### config.mk
export PLATFORM = ihp-sg13g2
export DESIGN_NAME = tick_scheduler
export DESIGN_NICKNAME = d
export VERILOG_FILES = /design/src/rtl/tick_scheduler.sv
export SDC_FILE = /design/constraint.sdc
export NUM_CORES = 1
export LEC_CHECK = 0
export BUFFER_PORTS_ARGS = -buffer_cell sg13g2_buf_2
export CAP_MARGIN = 20
export CORE_ASPECT_RATIO = 1.2
export CORE_UTILIZATION = 57
export DETAILED_ROUTE_END_ITERATION = 7
export PLACE_DENSITY = 0.78
export SLEW_MARGIN = 20
export SYNTH_ARGS = -nofsm -noshare
export SYNTH_HDL_FRONTEND = slang
export SYNTH_SLANG_ARGS = --single-unit
### constraint.sdc
create_clock -name Clock -period 1.65 [get_ports Clock]
set_input_delay 0.33 -clock Clock [delete_from_list [all_inputs] [get_ports Clock]]
set_output_delay 0.33 -clock Clock [all_outputs]
set_load 0.02 [all_outputs]
### src/rtl/tick_scheduler.sv
// Multi-channel tick generator: each channel counts a programmable period and
// emits one-cycle Tick pulses, either once (one-shot) or repeatedly (periodic).
module tick_scheduler #(
    parameter int NUM_CH = 4,
    parameter int WIDTH  = 32,
    localparam int CH_W  = (NUM_CH > 1) ? $clog2(NUM_CH) : 1
) (
    input  logic              Clock,
    input  logic              Reset_n,
    input  logic              CfgWrite,
    input  logic [CH_W-1:0]   CfgChan,
    input  logic [WIDTH-1:0]  CfgPeriod,
    input  logic              CfgMode,
    input  logic [NUM_CH-1:0] Start,
    input  logic [NUM_CH-1:0] Stop,
    output logic [NUM_CH-1:0] Tick,
    output logic [NUM_CH-1:0] Busy,
    output logic [NUM_CH-1:0] Done
);

    typedef enum logic {
        IDLE = 1'b0,
        RUN  = 1'b1
    } state_t;

    state_t            state_q  [NUM_CH];
    state_t            state_d  [NUM_CH];
    logic [WIDTH-1:0]  period_q [NUM_CH];
    logic [WIDTH-1:0]  period_d [NUM_CH];
    logic [WIDTH-1:0]  cnt_q    [NUM_CH];
    logic [WIDTH-1:0]  cnt_d    [NUM_CH];
    logic [NUM_CH-1:0] mode_q, mode_d;
    logic [NUM_CH-1:0] tick_q, tick_d;
    logic [NUM_CH-1:0] done_q, done_d;
    logic [NUM_CH-1:0] cfg_hit;

    function automatic logic [WIDTH-1:0] eff_period(input logic [WIDTH-1:0] p);
        return (p == '0) ? WIDTH'(1) : p;
    endfunction

    always_comb begin
        cfg_hit = '0;
        if (CfgWrite && (32'(CfgChan) < NUM_CH)) begin
            for (int i = 0; i < NUM_CH; i++) begin
                if (CfgChan == CH_W'(i)) begin
                    cfg_hit[i] = 1'b1;
                end
            end
        end
    end

    // cnt holds the number of edges left until the expiry edge, at which the
    // registered Tick becomes visible. A Start loads P-1 (its own edge counts
    // as one), an expiry reload loads P; a one-cycle period expires at once.
    always_comb begin
        for (int i = 0; i < NUM_CH; i++) begin
            period_d[i] = cfg_hit[i] ? CfgPeriod : period_q[i];
            mode_d[i]   = cfg_hit[i] ? CfgMode : mode_q[i];
            state_d[i]  = state_q[i];
            cnt_d[i]    = cnt_q[i];
            tick_d[i]   = 1'b0;
            done_d[i]   = done_q[i];

            if (Stop[i]) begin
                state_d[i] = IDLE;
                cnt_d[i]   = '0;
            end else if (Start[i]) begin
                done_d[i] = 1'b0;
                if (eff_period(period_d[i]) == WIDTH'(1)) begin
                    tick_d[i] = 1'b1;
                    if (mode_d[i]) begin
                        state_d[i] = RUN;
                        cnt_d[i]   = WIDTH'(1);
                    end else begin
                        state_d[i] = IDLE;
                        cnt_d[i]   = '0;
                        done_d[i]  = 1'b1;
                    end
                end else begin
                    state_d[i] = RUN;
                    cnt_d[i]   = eff_period(period_d[i]) - WIDTH'(1);
                end
            end else if (state_q[i] == RUN) begin
                if (cnt_q[i] <= WIDTH'(1)) begin
                    tick_d[i] = 1'b1;
                    if (mode_q[i]) begin
                        cnt_d[i] = eff_period(period_q[i]);
                    end else begin
                        state_d[i] = IDLE;
                        cnt_d[i]   = '0;
                        done_d[i]  = 1'b1;
                    end
                end else begin
                    cnt_d[i] = cnt_q[i] - WIDTH'(1);
                end
            end
        end
    end

    always_ff @(posedge Clock or negedge Reset_n) begin
        if (!Reset_n) begin
            for (int i = 0; i < NUM_CH; i++) begin
                state_q[i]  <= IDLE;
                period_q[i] <= '0;
                cnt_q[i]    <= '0;
            end
            mode_q <= '0;
            tick_q <= '0;
            done_q <= '0;
        end else begin
            for (int i = 0; i < NUM_CH; i++) begin
                state_q[i]  <= state_d[i];
                period_q[i] <= period_d[i];
                cnt_q[i]    <= cnt_d[i];
            end
            mode_q <= mode_d;
            tick_q <= tick_d;
            done_q <= done_d;
        end
    end

    always_comb begin
        for (int i = 0; i < NUM_CH; i++) begin
            Busy[i] = (state_q[i] == RUN);
        end
    end

    assign Tick = tick_q;
    assign Done = done_q;

endmodule

==> out/metrics.yaml, run 1 <==
global_routing:
  grt_pass1_vias: 20150
  grt_antenna_before_repair: 0
  grt_max_degree: 9
  track_usage_pct: 15.0
  grt_pass1_wl_um: 144000
  grt_overflow: 0
run:
  cap_violations: 0
critical_path:
  r2r_end: "cnt_q[40]"
  critical_path_class: "primary input to flop"
  end_kind: "flop"
  critical_path_required_ps: 1850
  crit_start: "CfgChan[0]"
  timing.rr.start: "cnt_q[43]"
  startpoint_type: "primary input"
  arrival_ps: 1890
  r2r_slack_ps: -10
  crit_fanout: 8
  worst_r2r_path_depth: 11
finish:
  finish.instance_area_mm2: 0.0425
  nNetsFinal: 2991
  mostFrequentLayoutCells: "571 x buf_1, 256 x dfrbpq_1, 246 x o21ai_1"
  area_growth_syn_to_layout_pct: 18.0
  final_common_cell: "buf_1"
  final_util_pct: 68.1
  antenna_cells: 0
  drive_gt1_share_pct: 14.8
synth:
  netlist-cell-type-count: 37
  syn_area_mm2: 0.0360
  yosysSeqAreaShare_pct: 37.0
  yosys_register_bits: 272
  ys_warn_count: 1
  synth_area_per_cell_um2: 14.9
  synth_nets: 2469
  synthCells: 2423
clock_network:
  numCtsBuffers: 43
  clkTransAtPathRegs_ps: 30
  tritoncts: "built"
  cts_sinks: 272
  clkLatencyLatePin_ps: 320
  root_buffer: "buf_8"
  clockBufferDepth: 3
  h-tree-depth: 3
route:
  final_antenna_net_count: 0
  wl_um: 100000
  first_iter_violations: 2542
  routed-via-count: 22133
  wl_per_cell_um: 34.0
  drt-vias-per-instance: 7.51
  drc: 0
  drtPass1Iterations: 5
sta:
  finalSetupViolCount: 12
  tightest_slew_ps: 431
  drv_fanout: 0
  rsz0062_at_grt: "true"
  hold_violations: 0
  period_share_pct: 102
  maxSlewHeadroom_pct: 82.8
  skew_ps: 7.39
  fin_crit_ps: 1690
  slew_viol_final: 0
  max_freq_mhz: 592
  worst_slack_ps: -40.3
floorplan:
  die_h_um: 310
  rows: 72
  initial_core_util_pct: 57.8
  taps: 0
  core_area_mm2: 0.0623
  fp.dieW_um: 264
  die-area_mm2: 0.0820
  ioPinCount: 58
power_and_ir_drop:
  powerDensity_mw_per_mm2: 500
  p_leak_nw: 1550
  max-vdd-ir-drop_mv: 20.0
min_path:
  hold_depth: 2
  hold_end: "Busy[3]"
  hold_path.class: "primary input to flop"
  hp-start: "Stop[3]"
placement:
  gp_congestion: 0.587
  portBuffers: 57
  hpwl_um: 75500
  dpl_cell_area_mm2: 0.0390
outcome:
  status: "complete, but fails checks"
  violations: "negative setup slack"
-- worst max-delay path, stage by stage --
cell	delay (ps)
buf_2	60
buf_2	80
nand3b_1	130
buf_8	120
buf_2	80
nand3_1	70
buf_2	100
a221oi_1	90
buf_2	130
nor4_2	220
nand3_1	200
xnor2_1	150
a21o_1	120
-- cell families (layout without fill, tap and decap cells) --
group                  Yosys count  after routing  share of synthesized area [%]
AO/OA/AOI/OAI                  578            578                           16.3
flip-flops                     272            272                           37.0
XOR/XNOR                       117            117                           4.72
AND/OR/NAND/NOR                909            909                           24.3
multiplexers                   160            160                           8.09
buffers and inverters          387            913                           9.60
-- sequential cells by signal (all words and copies together) (netlist names) --
signal    flops
cnt_q       128
period_q    128
Busy          4
Tick          4
mode_q        4
Done          4
-- what timing repair did --
item,4_1_cts,5_1_grt
setup buffers,7,61
gates resized for setup,14,154
hold buffers,0,0
pin swaps,9,97
endpoints found under the setup margin,54,131
-- cell type report --
| class | instances | area, um^2 |
|---|---|---|
| sequential | 272 | 13400 |
| clock buffer | 49 | 2030 |
| timing repair buffer | 814 | 7000 |
| fill | 2831 | 19800 |
| inverter | 50 | 272 |
| multi-input combinational | 1764 | 19800 |
-- worst max-delay path by stage --
stage                      end  depth (start not counted)
finish               cnt_q[84]                         13
global route         cnt_q[41]                         10
detailed placement  cnt_q[113]                         10
global placement    cnt_q[115]                         10
CTS                 cnt_q[114]                         10
floorplan            cnt_q[92]                         12
-- report_power, final --
part           total (mW)  switching (mW)  internal, mW
combinational        4.53            2.63          1.90
sequential           10.7           0.613          10.1
clock                6.00            2.09          3.91
-- cell usage after synthesis, drive strengths merged --
library cell	number	area, um^2
a21o	43	546
a21oi	144	1320
a221oi	52	755
a22oi	93	1010
and2	60	544
and3	26	330
and4	11	160
buf	337	3180
dfrbpq	272	13300
inv	50	272
mux2	160	2910
nand2	157	1160
nand2b	52	477
nand3	102	925
nand3b	22	279
nand4	47	512
nor2	139	1010
nor2b	32	290
nor3	106	1010
nor4	84	1180
o21ai	246	2230
or2	23	209
or3	22	279
or4	26	379
xnor2	69	1000
xor2	48	697
-- per-layer routing --
metal | vias up | track usage (%) | wire (um)
Metal5 | - | 0 | 281
Metal2 | 10402 | 37.1 | 44900
Metal3 | 1812 | 21.7 | 40200
Metal4 | 60 | 2.56 | 14900
Metal1 | 9859 | - | -
-- metrics by stage --
step / cells / worst slack [ps] / hold slack, ps / TNS [ps] / power [mW]
after floorplan: 2423 / -50.3 / 277 / -113 / 13.4
after global placement: 2833 / -397 / 279 / -29680 / 14.7
after detailed placement: 2833 / -391 / 280 / -32940 / 14.8
after CTS: 2889 / -13.3 / 135 / -13.3 / 20.8
after global routing: 2949 / -116 / 125 / -3480 / 21.8
final: 2949 / -40.3 / 168 / -136 / 21.3
No activity file was read; power rests on OpenSTA's default activity.
==> run 2, diff against run 1 <==
--- a/config.mk
+++ b/config.mk
@@ -8,9 +8,10 @@
 export BUFFER_PORTS_ARGS = -buffer_cell sg13g2_buf_2
 export CAP_MARGIN = 20
 export CORE_ASPECT_RATIO = 1.2
-export CORE_UTILIZATION = 57
+export CORE_UTILIZATION = 55
 export DETAILED_ROUTE_END_ITERATION = 7
-export PLACE_DENSITY = 0.78
+export PLACE_DENSITY = 0.76
+export SKIP_LAST_GASP = 1
 export SLEW_MARGIN = 20
 export SYNTH_ARGS = -nofsm -noshare
 export SYNTH_HDL_FRONTEND = slang
==> constraint.sdc (replaced) <==
create_clock -name Clock -period 1.39 [get_ports Clock]
set_input_delay 0.278 -clock Clock [delete_from_list [all_inputs] [get_ports Clock]]
set_output_delay 0.278 -clock Clock [all_outputs]
set_load 0.02 [all_outputs]
==> run 2 against run 1 <==
Against the previous run:
- design area is 10% higher
- non-clock buffer count increased by 347
- final cell count rose by 12%
- first-iteration DRC count up 12%
- the run still ends with negative setup slack unresolved
- register-to-register slack worse by 300 ps
- worst setup slack got worse by 270 ps
- routed wire length up 12%
- utilization increased by 4.6 points
- via count is 9.4% higher
- sequential cell count stayed put
- count of clock-buffer cells in the layout unchanged
- largest cell class unchanged
==> out/metrics.yaml, run 2 (synthesized netlist as in run 1, its figures left out) <==
clock_network:
  clkLatencyLatePin_ps: 320  # about the same
  ctsHoldBuffers: 0  # unchanged
  clkTransAtPathRegs_ps: 30  # about the same
  h-tree-depth: 3  # unchanged
  cts_sinks: 272  # unchanged
  clockBufferDepth: 3  # unchanged
  numCtsBuffers: 43  # unchanged
  tritoncts: "built"  # unchanged
  root_buffer: "buf_8"  # unchanged
min_path:
  hp-start: "Stop[0]"  # was Stop[3]
  hold_path.class: "primary input to flop"  # unchanged
global_routing:
  track_usage_pct: 16.3  # was 15.0%
  grt_pass1_wl_um: 161000  # was 144000 um
  grt_overflow: 0  # unchanged
  grt_antenna_before_repair: 1  # was 0
  grt_pass1_vias: 22042  # was 20.2k
  grt_max_degree: 9  # unchanged
critical_path:
  crit_path_end: "cnt_q[117]"  # was cnt_q[84]
  end_kind: "flop"  # unchanged
  slowest_stage: "dfrbpq_1"  # was nor4_2
  timing.rr.start: "cnt_q[113]"  # was cnt_q[43]
  r2r_slack_ps: -310  # was -10 ps
  path_cells: "nor4_2 > buf_2 > nand4_1 > buf_2 > nor3_2 > buf_8 > mux2_1 > a221oi_1 > a21o_1 > o21ai_1"  # was buf_2 > buf_2 > nand3b_1 > buf_8 > buf_2 > nand3_1 > buf_2 > a221oi_1 > buf_2 > nor4_2 > nand3_1 > xnor2_1 > a21o_1
  worst_r2r_path_depth: 10  # was 11
  crit_fanout: 4  # was 8
  startpoint_type: "flop"  # was primary input
  critical_path_class: "flop to flop"  # was primary input to flop
  crit_start: "cnt_q[113]"  # was CfgChan[0]
  critical_path_required_ps: 1580  # was 1850 ps
  path_common_cell: "buf_2"  # unchanged
  r2r_end: "cnt_q[117]"  # was cnt_q[40]
  arrival_ps: 1900  # was 1890 ps
  cp_slowest_stage_delay_ps: 190  # was 220 ps
sta:
  maxSlewHeadroom_pct: 83.3  # was 82.8%
  worst_slack_ps: -314  # was -40.3 ps
  finalSetupTns_ps: -28480  # was -136 ps
  tightest_slew_ps: 420  # was 431 ps
  finalSetupViolCount: 140  # was 12
  max_freq_mhz: 587
  rsz0062_at_grt: "true"  # unchanged
  slew_viol_final: 0  # unchanged
  hold_violations: 0  # unchanged
  skew_ps: 10.4  # was 7.39 ps
  drv_fanout: 0  # unchanged
  period_share_pct: 123
  holdWs_ps: 178  # was 168 ps
  fin_crit_ps: 1700
floorplan:
  rows: 73  # was 72
  fp.dieW_um: 269  # was 264 um
  die-area_mm2: 0.0846  # was 0.0820 mm^2
  core_area_mm2: 0.0642  # was 0.0623 mm^2
  die_h_um: 315  # was 310 um
  initial_core_util_pct: 56.0  # was 57.8%
  taps: 0  # unchanged
  ioPinCount: 58  # unchanged
finish:
  reg_top3: "cnt_q (128), period_q (128)"  # unchanged
  mostFrequentLayoutCells: "821 x buf_1, 246 x o21ai_1, 243 x dfrbpq_1"  # was 571 x buf_1, 256 x dfrbpq_1, 246 x o21ai_1
  final_util_pct: 72.7  # was 68.1%
  final_common_cell: "buf_1"  # unchanged
  final_cells: 3297  # was 2949
  finish.instance_area_mm2: 0.0467  # was 0.0425 mm^2
  nNetsFinal: 3338  # was 2991
  drive_gt1_share_pct: 19.5  # was 14.8%
  area_growth_syn_to_layout_pct: 29.8  # was 18.0%
route:
  final_antenna_net_count: 0  # unchanged
  wl_per_cell_um: 34.1  # was 34.0 um
  first_iter_violations: 2839  # was 2542
  drtPass1Iterations: 5  # unchanged
  drt-vias-per-instance: 7.34  # was 7.51
  wl_um: 112000  # was 100000 um
  routed-via-count: 24208  # was 22.1k
  drc: 0  # unchanged
run:
  cap_violations: 0  # unchanged
power_and_ir_drop:
  max-vdd-ir-drop_mv: 17.8  # was 20.0 mV
  p_leak_nw: 1510  # was 1550 nW
  powerDensity_mw_per_mm2: 558  # was 500 mW/mm^2
  p_total_mw: 26.1  # was 21.3 mW
placement:
  gp_congestion: 0.538  # was 0.587
  dpl_worst_slack_ps: -494  # was -391 ps
  dpl_cell_area_mm2: 0.0415  # was 0.0390 mm^2
  hpwl_um: 79600  # was 75500 um
  dp.cells: 3101  # was 2833
  portBuffers: 57  # unchanged
outcome:
  violations: "negative setup slack"  # unchanged
  status: "complete, but fails checks"  # unchanged
==> run 2: cell types whose count changed in the layout (fill, tap and decap cells not counted), moves of 12 or more <==
cell and delta:
buf_1 +250, buf_8 +43, buf_2 +35, a21oi_1 -21
a21oi_2 +21, nand2_1 -18, nand2_2 +18, nor2_1 -14
nor2_2 +14, dfrbpq_1 -13, dfrbpq_2 +13, nor2b_1 -12
nor2b_2 +12
==> run 2: cell type report <==
| cell class | instances | area (um^2) |
|---|---|---|
| multi-input cells | 1764 | 20300 |
| repair buffers | 1161 | 10800 |
| fillers | 2618 | 17500 |
| flip-flops and latches | 272 | 13400 |
| diodes | 1 | 5.44 |
| clock buffers | 49 | 2030 |
| inverters | 50 | 276 |
==> run 2: power by group <==
part,internal (mW),total [mW],switching (mW)
Combinational,2.71,6.41,3.70
Sequential,12.0,12.5,0.513
Clock,4.64,7.17,2.53
==> run 2: critical path: cells and delay by family, from the launching register on <==
family          cells  cell delay, ps
mux                 1             160
flops               1             190
simple gates        3             460
buf+inv             3             400
compound gates      3             360
==> run 2: how the worst min path moves through the flow <==
| stage | endpoint | slack (ps) | depth (start not counted) |
|---|---|---|---|
| global placement | Done[2] | 280 | 2 |
| global route | Tick[0] | 150 | 2 |
| detailed placement | Done[2] | 290 | 2 |
| CTS | Tick[0] | 140 | 2 |
| floorplan | cnt_q[57] | 280 | 2 |
| finish | Tick[0] | 180 | 2 |
==> run 2: metal layers <==
| layer | track usage, % | vias up | wire length [um] |
|---|---|---|---|
| Metal1 | - | 10581 | - |
| Metal5 | 0.0446 | - | 397 |
| Metal2 | 40.8 | 11185 | 48900 |
| Metal4 | 4.12 | 60 | 19500 |
| Metal3 | 22.7 | 2382 | 43500 |
==> run 2: what timing repair did <==
item / in CTS / in global routing
setup buffers: 106 / 62
pin swaps: 219 / 173
gates resized for setup: 217 / 131
endpoints found under the setup margin: 140 / 140
==> run 3, diff against run 2 <==
==> constraint.sdc (replaced) <==
create_clock -name Clock -period 1.39 [get_ports Clock]
set_input_delay 0.2085 -clock Clock [delete_from_list [all_inputs] [get_ports Clock]]
set_output_delay 0.2085 -clock Clock [all_outputs]
set_load 0.02 [all_outputs]
==> run 3 against run 2 <==
Against the previous run:
- the run still ends with negative setup slack unresolved
- clock power rose by 0.7%
- fmax fell by 2.2%
- power rose by 1.1%
- combinational power rose by 3.3%
- sequential cell count did not move
- clock skew rose by 2.7 ps
- utilization rose by 0.17 points
- routed wire length rose by 4.6%
- die area did not move
- worst setup slack got worse by 38 ps
==> out/metrics.yaml, run 3 (synthesized netlist as in run 1, its figures left out) <==
outcome:
  status: "complete, but fails checks"  # unchanged
  violations: "negative setup slack"  # unchanged
floorplan:
  fp.dieW_um: 269  # unchanged
  core_area_mm2: 0.0642  # unchanged
  die_h_um: 315  # unchanged
  ioPinCount: 58  # unchanged
  die-area_mm2: 0.0846  # unchanged
  taps: 0  # unchanged
  initial_core_util_pct: 56.0  # unchanged
  rows: 73  # unchanged
placement:
  portBuffers: 57  # unchanged
  gp_congestion: 0.566  # was 0.538
  dpl_cell_area_mm2: 0.0417  # was 0.0415 mm^2
  dp.cells: 3135  # was 3101
  dpl_worst_slack_ps: -491  # was -494 ps
  hpwl_um: 80900  # was 79600 um
finish:
  drive_gt1_share_pct: 19.0  # was 19.5%
  register_area_mm2: 0.0134  # about the same
  nFillCells: 2573  # was 2618
  final_common_cell: "buf_1"  # unchanged
  mostFrequentLayoutCells: "856 x buf_1, 246 x o21ai_1, 245 x dfrbpq_1"  # was 821 x buf_1, 246 x o21ai_1, 243 x dfrbpq_1
  reg_top3: "cnt_q (128), period_q (128)"  # unchanged
  final_util_pct: 72.9  # was 72.7%
  area_growth_syn_to_layout_pct: 30.1  # was 29.8%
  multi_input_area_mm2: 0.0203  # about the same
  antenna_cells: 0  # was 1
  finish.instance_area_mm2: 0.0468  # was 0.0467 mm^2
  nNetsFinal: 3370  # was 3338
  final_cells: 3328  # was 3297
sta:
  finalSetupTns_ps: -30710  # was -28480 ps
  max_freq_mhz: 574  # was 587 MHz
  fin_crit_ps: 1740  # was 1700 ps
  period_share_pct: 125  # was 123%
  rsz0062_at_grt: "true"  # unchanged
  maxSlewHeadroom_pct: 85.1  # was 83.3%
  slew_viol_final: 0  # unchanged
  drv_fanout: 0  # unchanged
  finalSetupViolCount: 140  # unchanged
  worst_slack_ps: -352  # was -314 ps
  holdWs_ps: 47.5  # was 178 ps
  skew_ps: 13.1  # was 10.4 ps
  hold_violations: 0  # unchanged
  tightest_slew_ps: 373  # was 420 ps
critical_path:
  path_cells: "nor4_2 > buf_2 > nand4_1 > buf_2 > buf_2 > nor3_2 > buf_8 > buf_1 > buf_8 > nand3_1 > o21ai_1 > o21ai_1 > a22oi_1"  # was nor4_2 > buf_2 > nand4_1 > buf_2 > nor3_2 > buf_8 > mux2_1 > a221oi_1 > a21o_1 > o21ai_1
  critical_path_required_ps: 1580  # about the same
  end_kind: "flop"  # unchanged
  cp_slowest_stage_delay_ps: 190  # about the same
  slowest_stage: "dfrbpq_2"  # was dfrbpq_1
  arrival_ps: 1930  # was 1900 ps
  critical_path_class: "flop to flop"  # unchanged
  path_buf_inv: 6  # was 3
  startpoint_type: "flop"  # unchanged
  path_common_cell: "buf_2"  # unchanged
  path_delay_family: "buffers and inverters"  # was simple AND/OR/NAND/NOR gates
  crit_fanout: 7  # was 4
global_routing:
  track_usage_pct: 16.4  # was 16.3%
  grt_overflow: 0  # unchanged
  grt_max_degree: 9  # unchanged
  grt_pass1_wl_um: 162000  # was 161000 um
  grt_pass1_vias: 22172  # was 22.0k
  grt_antenna_before_repair: 0  # was 1
route:
  drc: 0  # unchanged
  routed-via-count: 24750  # was 24.2k
  drtPass1Iterations: 5  # unchanged
  routed-wl-metal4_um: 21900  # was 19500 um
  drt-vias-per-instance: 7.44  # was 7.34
  final_antenna_net_count: 0  # unchanged
  metal2_length_um: 51500  # was 48900 um
  wl_metal3_um: 43500  # about the same
  wl_per_cell_um: 35.3  # was 34.1 um
  wl_um: 117000  # was 112000 um
  first_iter_violations: 2697  # was 2839
clock_network:
  numCtsBuffers: 43  # unchanged
  clkTransAtPathRegs_ps: 30  # about the same
  clkLatencyLatePin_ps: 320  # about the same
  clockBufferDepth: 3  # unchanged
  cts_sinks: 272  # unchanged
  root_buffer: "buf_8"  # unchanged
  h-tree-depth: 3  # unchanged
  tritoncts: "built"  # unchanged
power_and_ir_drop:
  p_leak_nw: 1510  # about the same
  p_total_mw: 26.4  # was 26.1 mW
  powerDensity_mw_per_mm2: 563  # was 558 mW/mm^2
  max-vdd-ir-drop_mv: 15.3  # was 17.8 mV
run:
  cap_violations: 0  # unchanged
min_path:
  hold_path.class: "primary input to flop"  # unchanged
## run 3: layer usage
| metal | up-vias | GRT usage, % | share of wire (%) |
|---|---|---|---|
| Metal1 | 10630 | - | - |
| Metal3 | 2564 | 22.1 | 37 |
| Metal2 | 11482 | 41.8 | 44 |
| Metal4 | 74 | 4.32 | 19 |
| Metal5 | - | 0.0324 | 0.41 |
## run 3: final cells by class
type / count / share of cell area, %
Multi-Input combinational cell: 1764 / 43.4
Sequential cell: 272 / 28.6
Timing Repair Buffer: 1193 / 23.1
Clock buffer: 49 / 4.33
Inverter: 50 / 0.597
## run 3: final timing paths
kind / from / end / slack (ps) / cells after the start
worst max-delay path: cnt_q[125] / cnt_q[121] / -350 / 13
worst min-delay path: Stop[3] / Tick[3] / 50 / 2
worst max register to register: cnt_q[125] / cnt_q[121] / -350 / 13
worst min register to register: Done[2] / Done[2] / 290 / 2
max in group asynchronous: Reset_n / period_q[120] / 480 / 5
min in group asynchronous: Reset_n / cnt_q[101] / 310 / 2
## run 3: where the power goes
| group | total [mW] | switching (mW) | internal, mW |
|---|---|---|---|
| sequential | 12.5 | 0.535 | 12.0 |
| combinational | 6.62 | 3.84 | 2.77 |
| clock | 7.22 | 2.58 | 4.64 |
| total | 26.4 | 6.96 | 19.4 |
## run 3: timing repair
item                                    CTS  global route
resized for setup                       199           137
endpoints found under the setup margin  140           140
cloned                                    0             0
setup buffers                            99            68
hold buffers                              0             0
pin swaps                               195           176
